## config.mk

```make
export PLATFORM = ihp-sg13g2
export DESIGN_NAME = mic1_mem_ctrl
export DESIGN_NICKNAME = d
export VERILOG_FILES = /design/src/rtl/mic1_mem_ctrl.sv
export SDC_FILE = /design/constraint.sdc
export NUM_CORES = 1
export LEC_CHECK = 0
export ABC_AREA = 1
export BUFFER_PORTS_ARGS = -buffer_cell sg13g2_buf_2
export CORE_UTILIZATION = 55
export DETAILED_ROUTE_END_ITERATION = 8
export PLACE_DENSITY = 0.95
export RECOVER_POWER = 50
export SYNTH_ARGS = -nofsm -noshare
export SYNTH_HDL_FRONTEND = slang
export SYNTH_SLANG_ARGS = --single-unit
```

## constraint.sdc

```tcl
create_clock -name clk -period 2.4 [get_ports clk]
set_clock_uncertainty 0.2 [all_clocks]
set_input_delay 0.48 -clock clk [delete_from_list [all_inputs] [get_ports clk]]
set_output_delay 0.48 -clock clk [all_outputs]
set_load 0.01 [all_outputs]
```

## src/rtl/mic1_mem_ctrl.sv

```systemverilog
// mic1_mem_ctrl: memory-port controller for the Mic-1 datapath.
// Turns the MIR memory field (WRITE/READ/FETCH) into transactions on one
// main-memory port. It keeps a DATA slot and a FETCH slot, allows one
// outstanding transaction at a time, and stalls the microsequencer whenever
// the two-cycle memory contract cannot be met.
// Optional feature: define MIC1_FETCH_BUF_EN to add a one-word fetch buffer.
module mic1_mem_ctrl #(
    parameter int unsigned FETCH_FIRST = 0
) (
    input  logic        clk,
    input  logic        reset,
    input  logic        issue_i,
    input  logic [2:0]  mem_ctrl_i,
    input  logic [31:0] mar_i,
    input  logic [31:0] mdr_i,
    input  logic [31:0] pc_i,
    output logic        stall_o,
    output logic        mdr_load_o,
    output logic [31:0] mdr_data_o,
    output logic        mbr_load_o,
    output logic [7:0]  mbr_data_o,
    output logic        mem_req_o,
    output logic        mem_we_o,
    output logic [31:0] mem_addr_o,
    output logic [31:0] mem_wdata_o,
    input  logic        mem_ready_i,
    input  logic [31:0] mem_rdata_i,
    output logic        err_o
);

    typedef enum logic [0:0] {StIdle, StBusy} state_e;

    state_e      state_q, state_d;

    logic        data_vld_q;
    logic        data_we_q;
    logic [29:0] data_addr_q;
    logic [31:0] data_wdata_q;
    logic        fetch_vld_q;
    logic [31:0] fetch_addr_q;
    logic        sel_fetch_q;
    logic        lock_q;
    logic        err_q;

    logic        sel_fetch;
    logic        complete;
    logic        data_done;
    logic        fetch_done;
    logic        do_issue;
    logic        iss_wr;
    logic        iss_data;
    logic        iss_fetch;
    logic        fetch_to_mem;
    logic        any_fill;
    logic        unused_mar;

    // Upper MAR bits fall off the word-to-byte address shift.
    assign unused_mar = ^mar_i[31:30];

    // Big-endian byte lane: lane 0 is the most significant byte.
    function automatic logic [7:0] sel_byte(input logic [31:0] w, input logic [1:0] lane);
        logic [7:0] b;
        case (lane)
            2'd0:    b = w[31:24];
            2'd1:    b = w[23:16];
            2'd2:    b = w[15:8];
            default: b = w[7:0];
        endcase
        return b;
    endfunction

    // WRITE dominates READ when both are set; the READ is dropped.
    assign do_issue  = issue_i & ~stall_o;
    assign iss_wr    = mem_ctrl_i[2];
    assign iss_data  = mem_ctrl_i[2] | mem_ctrl_i[1];
    assign iss_fetch = mem_ctrl_i[0];
    assign any_fill  = do_issue & (iss_data | fetch_to_mem);

    // Arbitration, completion and stall; the grant is frozen while a request waits.
    always_comb begin
        sel_fetch = 1'b0;
        complete  = 1'b0;
        if (lock_q) begin
            sel_fetch = sel_fetch_q;
        end else if (data_vld_q && fetch_vld_q) begin
            sel_fetch = (FETCH_FIRST != 0);
        end else begin
            sel_fetch = fetch_vld_q;
        end
        complete   = (state_q == StBusy) && mem_ready_i;
        data_done  = complete && !sel_fetch;
        fetch_done = complete && sel_fetch;
        stall_o    = (data_vld_q && !data_done) || (fetch_vld_q && !fetch_done);
    end

    // FSM next state and request valid.
    always_comb begin
        state_d   = state_q;
        mem_req_o = 1'b0;
        unique case (state_q)
            StIdle: begin
                if (any_fill) begin
                    state_d = StBusy;
                end
            end
            StBusy: begin
                mem_req_o = 1'b1;
                if (complete) begin
                    state_d = (stall_o || any_fill) ? StBusy : StIdle;
                end
            end
            default: state_d = StIdle;
        endcase
    end

    // FSM state register.
    always_ff @(posedge clk) begin
        if (reset) begin
            state_q <= StIdle;
        end else begin
            state_q <= state_d;
        end
    end

    // Slot fill/clear, grant freeze and sticky error flag.
    always_ff @(posedge clk) begin
        if (reset) begin
            data_vld_q   <= 1'b0;
            data_we_q    <= 1'b0;
            data_addr_q  <= '0;
            data_wdata_q <= '0;
            fetch_vld_q  <= 1'b0;
            fetch_addr_q <= '0;
            sel_fetch_q  <= 1'b0;
            lock_q       <= 1'b0;
            err_q        <= 1'b0;
        end else begin
            if (do_issue && iss_data) begin
                data_vld_q   <= 1'b1;
                data_we_q    <= iss_wr;
                data_addr_q  <= mar_i[29:0];
                data_wdata_q <= mdr_i;
            end else if (data_done) begin
                data_vld_q <= 1'b0;
            end
            if (do_issue && fetch_to_mem) begin
                fetch_vld_q  <= 1'b1;
                fetch_addr_q <= pc_i;
            end else if (fetch_done) begin
                fetch_vld_q <= 1'b0;
            end
            sel_fetch_q <= sel_fetch;
            lock_q      <= mem_req_o && !mem_ready_i;
            if (do_issue && mem_ctrl_i[2] && mem_ctrl_i[1]) begin
                err_q <= 1'b1;
            end
        end
    end

    // Memory port and MDR return; idle outputs are forced to zero.
    always_comb begin
        mem_we_o    = mem_req_o && !sel_fetch && data_we_q;
        mem_addr_o  = '0;
        mem_wdata_o = '0;
        if (mem_req_o) begin
            mem_addr_o = sel_fetch ? {fetch_addr_q[31:2], 2'b00} : {data_addr_q, 2'b00};
        end
        if (mem_we_o) begin
            mem_wdata_o = data_wdata_q;
        end
        mdr_load_o = data_done && !data_we_q;
        mdr_data_o = mdr_load_o ? mem_rdata_i : 32'd0;
    end

    assign err_o = err_q;

`ifdef MIC1_FETCH_BUF_EN
    logic        buf_vld_q, buf_vld_d;
    logic [29:0] buf_tag_q, buf_tag_d;
    logic [31:0] buf_data_q, buf_data_d;
    logic        hit_q;
    logic [7:0]  hit_byte_q;
    logic        fetch_hit;

    // Buffer contents after this edge: fill on fetch return, drop on write to the tag.
    always_comb begin
        buf_vld_d  = buf_vld_q;
        buf_tag_d  = buf_tag_q;
        buf_data_d = buf_data_q;
        if (fetch_done) begin
            buf_vld_d  = 1'b1;
            buf_tag_d  = fetch_addr_q[31:2];
            buf_data_d = mem_rdata_i;
        end else if (data_done && data_we_q && (data_addr_q == buf_tag_q)) begin
            buf_vld_d = 1'b0;
        end
    end

    // A write issued alongside to the same word forces the fetch to memory.
    assign fetch_hit    = buf_vld_d && (buf_tag_d == pc_i[31:2]) &&
                          !(iss_wr && (mar_i[29:0] == pc_i[31:2]));
    assign fetch_to_mem = iss_fetch && !fetch_hit;

    // Buffer registers and the one-cycle hit return.
    always_ff @(posedge clk) begin
        if (reset) begin
            buf_vld_q  <= 1'b0;
            buf_tag_q  <= '0;
            buf_data_q <= '0;
            hit_q      <= 1'b0;
            hit_byte_q <= '0;
        end else begin
            buf_vld_q  <= buf_vld_d;
            buf_tag_q  <= buf_tag_d;
            buf_data_q <= buf_data_d;
            hit_q      <= do_issue && iss_fetch && fetch_hit;
            hit_byte_q <= sel_byte(buf_data_d, pc_i[1:0]);
        end
    end

    // MBR return from memory or from a buffer hit.
    always_comb begin
        mbr_load_o = fetch_done || hit_q;
        mbr_data_o = 8'd0;
        if (fetch_done) begin
            mbr_data_o = sel_byte(mem_rdata_i, fetch_addr_q[1:0]);
        end else if (hit_q) begin
            mbr_data_o = hit_byte_q;
        end
    end
`else
    assign fetch_to_mem = iss_fetch;

    // MBR return from memory.
    always_comb begin
        mbr_load_o = fetch_done;
        mbr_data_o = fetch_done ? sel_byte(mem_rdata_i, fetch_addr_q[1:0]) : 8'd0;
    end
`endif

endmodule

```

* Yosys cells after proc, flatten, opt, wreduce, memory -nomap -nowiden
Cells that the tools add are included.
** Storage, ports and cells
- Flip-flop bits (word level) :: 101
- Input port bits :: 135
- Output and inout bits :: 110
- Logic and storage cells :: 59
** Operators by class
- Eq/ne operators :: 2
- Muxes and demuxes :: 17
- Bitwise logic cells :: 6
- Reduce and logical (&&, ||, !) cells :: 24
** Operators by type and width (count)
- $mux 32 :: 4
- $pmux 8 s3 :: 1
- $logic_and 1x1->1 :: 14
- $mux 1 :: 10
- $mux 8 :: 1
- $logic_not 1->1 :: 5
- $reduce_bool 2->1 :: 2
- $and 1x1->1 :: 2
- $eq 2x1->1 const B :: 1
- $eq 2x2->1 const B :: 1
- $logic_not 2->1 :: 1
- $logic_or 1x1->1 :: 2
- $not 1->1 :: 2
- $or 1x1->1 :: 2
- $pmux 1 s2 :: 1

* Depth between registers and ports, before layout
Gate-level depths: netlist (run 1).
- Depth after elaboration :: 15
- Gate-level depth with buffers :: 15
- Mapped depth without buffers :: 10

* Least setup slack after synthesis (run 1)
Ideal clock, no wire load.
- Kind :: in2out
- From :: input mem_ready_i
- To :: output mdr_data_o[16]
- Arrival time :: 1134 ps
- Data required time :: 1720 ps
- Slack :: 586 ps
- Stages :: 7
- Buffers on the path :: 1
- Path through :: nand2_1 -> inv_1 -> nand3_1 -> nor2_1 -> inv_1 -> buf_1 -> nor2b_1
** Between the ends
- Cells in the longest elaborated chain, start to end :: 4
** RTL lines
- start: declaration :: line 26 : input logic mem_ready_i,
- $logic_and 1x1->1 :: line 90 : complete = (state_q == StBusy) && mem_ready_i;
- $logic_and 1x1->1 :: line 91 : data_done = complete && !sel_fetch;
- $logic_and 1x1->1 :: line 171 : mdr_load_o = data_done && !data_we_q;
- named net mdr_load_o :: line 18 : output logic mdr_load_o,
- $mux 32 :: line 172 : mdr_data_o = mdr_load_o ? mem_rdata_i : 32'd0;
- end: declaration :: line 19 : output logic [31:0] mdr_data_o,
The timed path passes the listed nets, and every way through them passes these cells.

* Final worst setup path (run 1)
- From :: register lock_q
- To :: output mem_addr_o[28]
** Between the ends
- Cells in the longest elaborated chain, start to end :: 3
** RTL lines
- start: declaration :: line 42 : logic lock_q;
- start signal: assignment :: line 153 : lock_q <= mem_req_o && !mem_ready_i;
- $mux 1 :: line 83 : if (lock_q) begin
- $mux 32 :: line 166 : mem_addr_o = sel_fetch ? {fetch_addr_q[31:2], 2'b00} : {data_addr_q, 2'b00};
- $mux 32 :: line 165 : if (mem_req_o) begin
- end: declaration :: line 24 : output logic [31:0] mem_addr_o,
No other way between the ends.

==> results of run 1 <==
==> final cells by class <==
cell class	instances	share of cell area [%]
multi-input combinational	471	31.6
sequential	101	36.5
clock inverter	11	0.442
timing repair buffer	332	21.0
tie	103	5.52
inverter	50	2.04
clock buffer	17	2.89
==> cells by family (layout without fill, tap and decap cells) <==
group                  count (synthesis)  count (layout)  synth area share, %
AOI/OAI and AO/OA                    176             176                 17.1
buffers and inverters                116             410                 11.6
DFF                                  101             101                 46.9
other                                  2             103                0.138
and+or+nand+nor                      295             295                 24.3
==> cell usage in the layout, fill, tap and decap left out <==
cell               n
sg13g2_nor2_1     20
sg13g2_nand2_2    11
sg13g2_dfrbpq_1  101
sg13g2_buf_1      93
sg13g2_nand2_1   104
sg13g2_nand4_1     1
sg13g2_nor3_1      2
sg13g2_o21ai_1    38
sg13g2_buf_8      16
sg13g2_tiehi     101
sg13g2_buf_2     239
sg13g2_inv_2       2
sg13g2_a21oi_1   100
sg13g2_tielo       2
sg13g2_nand3_1    97
sg13g2_buf_4       1
sg13g2_inv_1      59
sg13g2_a21oi_2    30
sg13g2_nor2b_1    59
sg13g2_a221oi_1    8
sg13g2_or2_1       1
==> stage by stage <==
step,hold slack [ns],utilization [%],instances,setup WS [ns]
floorplan,0.0783,-,791,0.586
global placement,0.0873,70.4,1057,0.326
detailed placement,0.0913,70.4,1057,0.271
CTS,0.0638,72.8,1085,0.0732
global route,0.0551,72.2,1085,0.0105
finish,0.0809,72.2,1085,0.148
==> critical path: stages, from the launching register on <==
cell and delay (ns):
sg13g2_dfrbpq_1 0.19, sg13g2_inv_2 0.03, sg13g2_nand3_1 0.14, sg13g2_nand2_2 0.09, sg13g2_buf_1 0.18, sg13g2_buf_2 0.16
sg13g2_buf_1 0.15, sg13g2_o21ai_1 0.08, sg13g2_a21oi_1 0.10, sg13g2_buf_2 0.11
==> routing by layer <==
| metal | up-vias | part of all wire, % | global-route usage [%] |
|---|---|---|---|
| Metal5 | - | 0.29 | 0 |
| Metal4 | 8 | 2.9 | 0.239 |
| Metal3 | 145 | 45 | 17.8 |
| Metal2 | 2587 | 52 | 28.7 |
| Metal1 | 3039 | - | - |
==> power breakdown <==
group,internal (mW),total [mW],switching (mW)
Sequential,2.41,2.44,0.0358
Combinational,0.210,0.514,0.304
Clock,0.517,0.935,0.418
==> final timing paths <==
check	endpoint	slack, ns	cells past startpoint
worst min register to register	fetch_addr_q[25]	0.10	2
worst min-delay path	lock_q	0.08	2
worst max register to register	fetch_addr_q[22]	0.21	12
worst max-delay path	mem_addr_o[28]	0.15	9
==> run_results.csv, run 1 <==
group,metric,value,unit
run_status,outcome,"finished, violations left",
run_status,violations,"max-fanout violations",
critical_path,timing.critical_path.from_type,"register",
sta,slew_headroom,85.3,%
drt,drt_iter0_drc,312,
synth,netlist_top_cells_area,"sg13g2_dfrbpq_1, sg13g2_a21oi_1, sg13g2_nand3_1",
synth,synth_top_area_share,46.9,%
clock_tree,count_of_hold_fix_buffers_inserted_at_cts,0,
clock_tree,htree_levels,4,
drt,postRouteAntennaNets,0,
cells_and_area,finish.instance_area,0.0135,mm²
floorplanning,die_span_in_y,173,µm
drt,routed_wirelength,25900,µm
placed_design,placement.cell_area,0.0132,mm²
sta,drv_fanout,1,
cells_and_area,layout-area-overhead-vs-synth,28.4,%
cells_and_area,multiInputGateArea,0.00428,mm²
global_routing,antenna_violations_before_repair,0,
synth,synth_cell_types,23,
global_routing,total_global_routing_track_utilization,11.4,%
sta,layout_min_cycle_time,2.25,ns
floorplanning,tap-cell-count,0,
cells_and_area,fillers,920,
drt,detailroute.via_count,5779,
global_routing,globalRouteOverflowTotal,0,
cells_and_area,diodes,0,
floorplanning,die_area,0.0301,mm²
floorplanning,design.core.area,0.0187,mm²
sta,max_slew.worst_pin.slew,0.369,ns
flow_run,timing.max_cap.violations,0,
clock_tree,postCtsSetupBuffers,0,
sta,rsz_0062_raised_after_global_routing,"false",
clock_tree,worst_setup_hold_path_clk_slew,0.04,ns
cells_and_area,registers_with_the_highest_flip_flop_counts,"data_wdata_q x32, fetch_addr_q x32, data_addr_q x30",
cells_and_area,nets,1211,
drt,detailroute.wirelength.metal3,11600,µm
min_path,hold_path_startpoint,"mem_ready_i",
placed_design,port-buffer-count,240,
sta,final-setup-viol-count,0,
sta,highest_achievable_clock_rate,444,MHz
cells_and_area,regArea,0.00495,mm²
pwr,power.leakage,397,nW
drt,first_pass_iters,4,
clock_tree,cts_tree,"built",
sta,totalNegativeSetupSlack,0,ns
clock_tree,clock_path_buffers,2,
critical_path,required,1.72,ns
critical_path,setup.worst_path.class,"register to output port",
drt,post_drt_wl_per_cell,23.9,µm
sta,final-max-slew-violation-count,0,
synth,most_common_cell_in_the_synthesized_netlist,"sg13g2_dfrbpq_1",
synth,synth.yosys.seq_area_share,46.9,%
clock_tree,cts_repair_resize_count,0,
floorplanning,placement_rows,36,
min_path,hold_path_class,"primary input to register",
synth,netlist_top_cells_count,"sg13g2_dfrbpq_1, sg13g2_a21oi_1, sg13g2_nand3_1",
clock_tree,worstSkewPairLatency,0.33,ns
sta,final-hold-violation-count,0,
sta,fin_crit_sh,93.8,%
placed_design,place_congestion,0.615,
pwr,ir_worst_vdd,7.80,mV
critical_path,worstSetupStartpoint,"lock_q",
drt,avgViaCountPerCell,5.33,
floorplanning,io_pins,245,
synth,avgSynthCellArea,15.3,µm²
pwr,p_per_area,287,mW/mm²
placed_design,post-dp-hpwl,21600,µm
synth,post_synth_instance_area,0.0105,mm²
global_routing,first_global_vias,5840,
cells_and_area,drive_gt1_share,27.6,%
critical_path,worstSetupEndpointType,"output port",
drt,routed-wl-metal4,762,µm
synth,synthDominantAreaCellType,"sg13g2_dfrbpq_1",
clock_tree,clockRootBuffer,"sg13g2_buf_4",
clock_tree,tritoncts.num_buffers,17,
critical_path,crit_path_max_fanout,7,
drt,drcViolationCount,0,
synth,yosys_most_used_dff,"sg13g2_dfrbpq_1",
synth,syn_inst,690,
clock_tree,total_clock_sinks,101,
pwr,total_power,3.89,mW
floorplanning,floorplan.initialDensity,56.3,%
synth,synth.yosys.warnings,1,
synth,synth_seq_cells,101,
global_routing,grt_start_max_net_pins,17,
global_routing,grt_pass1_wl,39600,µm
critical_path,timing.critical_path.arrival,1.57,ns
floorplanning,fp.dieW,173,µm
critical_path,r2r-start,"lock_q",
drt,drt-metal2-wl,13500,µm
No activity file was read; power rests on OpenSTA's default activity.
==> run 2, diff against run 1 <==
- BUFFER_PORTS_ARGS: -buffer_cell sg13g2_buf_2 -> -buffer_cell sg13g2_buf_1
==> run_results.csv, run 2 (synthesized netlist as in run 1, its figures left out) <==
group,metric,value,unit
run_status,outcome,"finished, violations left",
run_status,violations,"max-fanout violations",
cells_and_area,finish.instance_area,0.0131,mm²
critical_path,worstSetupEndpointType,"output port",
pwr,power.leakage,408,nW
floorplanning,design.core.area,0.0187,mm²
cells_and_area,layout.cells.most_common_list,"sg13g2_buf_1, sg13g2_a21oi_1, sg13g2_dfrbpq_1, sg13g2_tiehi, sg13g2_nand3_1",
sta,slew_headroom,85.3,%
sta,highest_achievable_clock_rate,456,MHz
cells_and_area,nets,1207,
placed_design,placement.cell_area,0.0128,mm²
sta,final_critical_path_setup_slack,0.209,ns
sta,totalNegativeSetupSlack,0,ns
clock_tree,worst_setup_hold_path_clk_slew,0.04,ns
clock_tree,postCtsSetupBuffers,0,
cells_and_area,multiInputGateArea,0.00430,mm²
global_routing,globalRouteOverflowTotal,0,
floorplanning,fp.dieW,173,µm
pwr,ir_worst_vdd,4.80,mV
clock_tree,total_clock_sinks,101,
drt,drt-metal2-wl,12900,µm
min_path,hold_path_class,"register to register",
sta,rsz_0062_raised_after_global_routing,"false",
critical_path,required,1.72,ns
sta,fin_worst_hold_slack,0.104,ns
critical_path,setup.worst_path.class,"register to output port",
drt,postRouteAntennaNets,0,
flow_run,timing.max_cap.violations,0,
clock_tree,htree_levels,4,
drt,post_drt_wl_per_cell,23.0,µm
global_routing,grt_pass1_wl,38400,µm
clock_tree,worstSkewPairLatency,0.33,ns
critical_path,crit_path_max_fanout,6,
clock_tree,clock_path_buffers,2,
drt,first_pass_iters,4,
floorplanning,floorplan.initialDensity,56.3,%
global_routing,first_global_vias,5726,
sta,final-hold-violation-count,0,
pwr,p_per_area,294,mW/mm²
cells_and_area,fillers,945,
placed_design,place_congestion,0.605,
cells_and_area,regArea,0.00495,mm²
cells_and_area,drive_gt1_share,6.75,%
floorplanning,io_pins,245,
critical_path,timing.critical_path.from_type,"register",
floorplanning,tap-cell-count,0,
placed_design,port-buffer-count,240,
placed_design,preCtsSetupSlack,0.249,ns
sta,final-setup-viol-count,0,
drt,routed-wl-metal4,595,µm
cells_and_area,most_common_cell_after_layout_fill_and_taps_aside,"sg13g2_buf_1",
floorplanning,die_area,0.0301,mm²
floorplanning,placement_rows,36,
placed_design,post-dp-hpwl,21100,µm
drt,drt_iter0_drc,284,
clock_tree,count_of_hold_fix_buffers_inserted_at_cts,0,
floorplanning,die_span_in_y,173,µm
global_routing,antenna_violations_before_repair,0,
sta,layout_min_cycle_time,2.19,ns
clock_tree,clockRootBuffer,"sg13g2_buf_4",
cells_and_area,registers_with_the_highest_flip_flop_counts,"data_wdata_q x32, fetch_addr_q x32, data_addr_q x30",
sta,fin_crit_sh,91.3,%
cells_and_area,layout-area-overhead-vs-synth,24.4,%
drt,avgViaCountPerCell,5.25,
sta,drv_fanout,1,
drt,drcViolationCount,0,
global_routing,grt_start_max_net_pins,17,
clock_tree,tritoncts.num_buffers,17,
critical_path,timing.critical_path.arrival,1.51,ns
global_routing,total_global_routing_track_utilization,10.9,%
drt,routed_wirelength,24900,µm
clock_tree,cts_tree,"built",
cells_and_area,diodes,0,
drt,detailroute.via_count,5673,
sta,final-max-slew-violation-count,0,
sta,max_slew.worst_pin.slew,0.369,ns
cells_and_area,final_core_util,70.0,%
drt,detailroute.wirelength.metal3,11300,µm
==> run 2: cell types whose count changed in the layout (fill, tap and decap cells not counted) <==
cell,previous run,this run
sg13g2_nand2_2,11,19
sg13g2_buf_1,93,322
sg13g2_nand2_1,104,96
sg13g2_buf_4,1,2
sg13g2_a21oi_2,30,29
sg13g2_a21oi_1,100,101
sg13g2_buf_2,239,5
==> run 2: per-layer routing <==
| metal | global-route usage, % | share of wire (%) | up-vias |
|---|---|---|---|
| Metal4 | 0 | 2.4 | 0 |
| Metal5 | 0 | 0 | - |
| Metal3 | 17.4 | 46 | 120 |
| Metal2 | 27.3 | 52 | 2508 |
| Metal1 | - | - | 3045 |
==> run 2: critical path, stage by stage, from the launching register on <==
cell	delay (ns)
sg13g2_dfrbpq_1	0.18
sg13g2_inv_2	0.03
sg13g2_nand3_1	0.13
sg13g2_nand2_2	0.11
sg13g2_buf_1	0.15
sg13g2_buf_1	0.16
sg13g2_buf_2	0.15
sg13g2_o21ai_1	0.08
sg13g2_a21oi_1	0.09
sg13g2_buf_1	0.11
==> run 2: repair_timing <==
action                                 4_1_cts  5_1_grt
setup endpoints to repair                    0        2
endpoints found under the hold margin        0        0
gates resized for setup                      0        2
==> run 2: worst paths after layout <==
check / start / to / slack, ns / cells past startpoint
min: data_wdata_q[4] / data_wdata_q[4] / 0.10 / 2
max: lock_q / mem_addr_o[21] / 0.21 / 9
min reg2reg: data_wdata_q[4] / data_wdata_q[4] / 0.10 / 2
max reg2reg: state_q / fetch_addr_q[4] / 0.25 / 11
==> run 2: final cells by class <==
class                           count  area share [%]
Timing Repair Buffer              328            18.3
Clock inverter                     11           0.456
Multi-Input combinational cell    471            32.8
Inverter                           50            2.10
Clock buffer                       17            2.99
Sequential cell                   101            37.7
Tie cell                          103            5.70
==> run 2: power by group <==
part	internal [mW]	switching, mW
logic	0.178	0.298
clock network	0.516	0.420
registers	2.41	0.0361
==> run 2: per-stage QoR <==
step           total power [mW]  std cells
6_report                   3.85       1081
5_1_grt                    4.00       1081
4_1_cts                    3.88       1081
3_5_place_dp               2.95       1053
3_3_place_gp               2.93       1053
2_1_floorplan              2.83        791
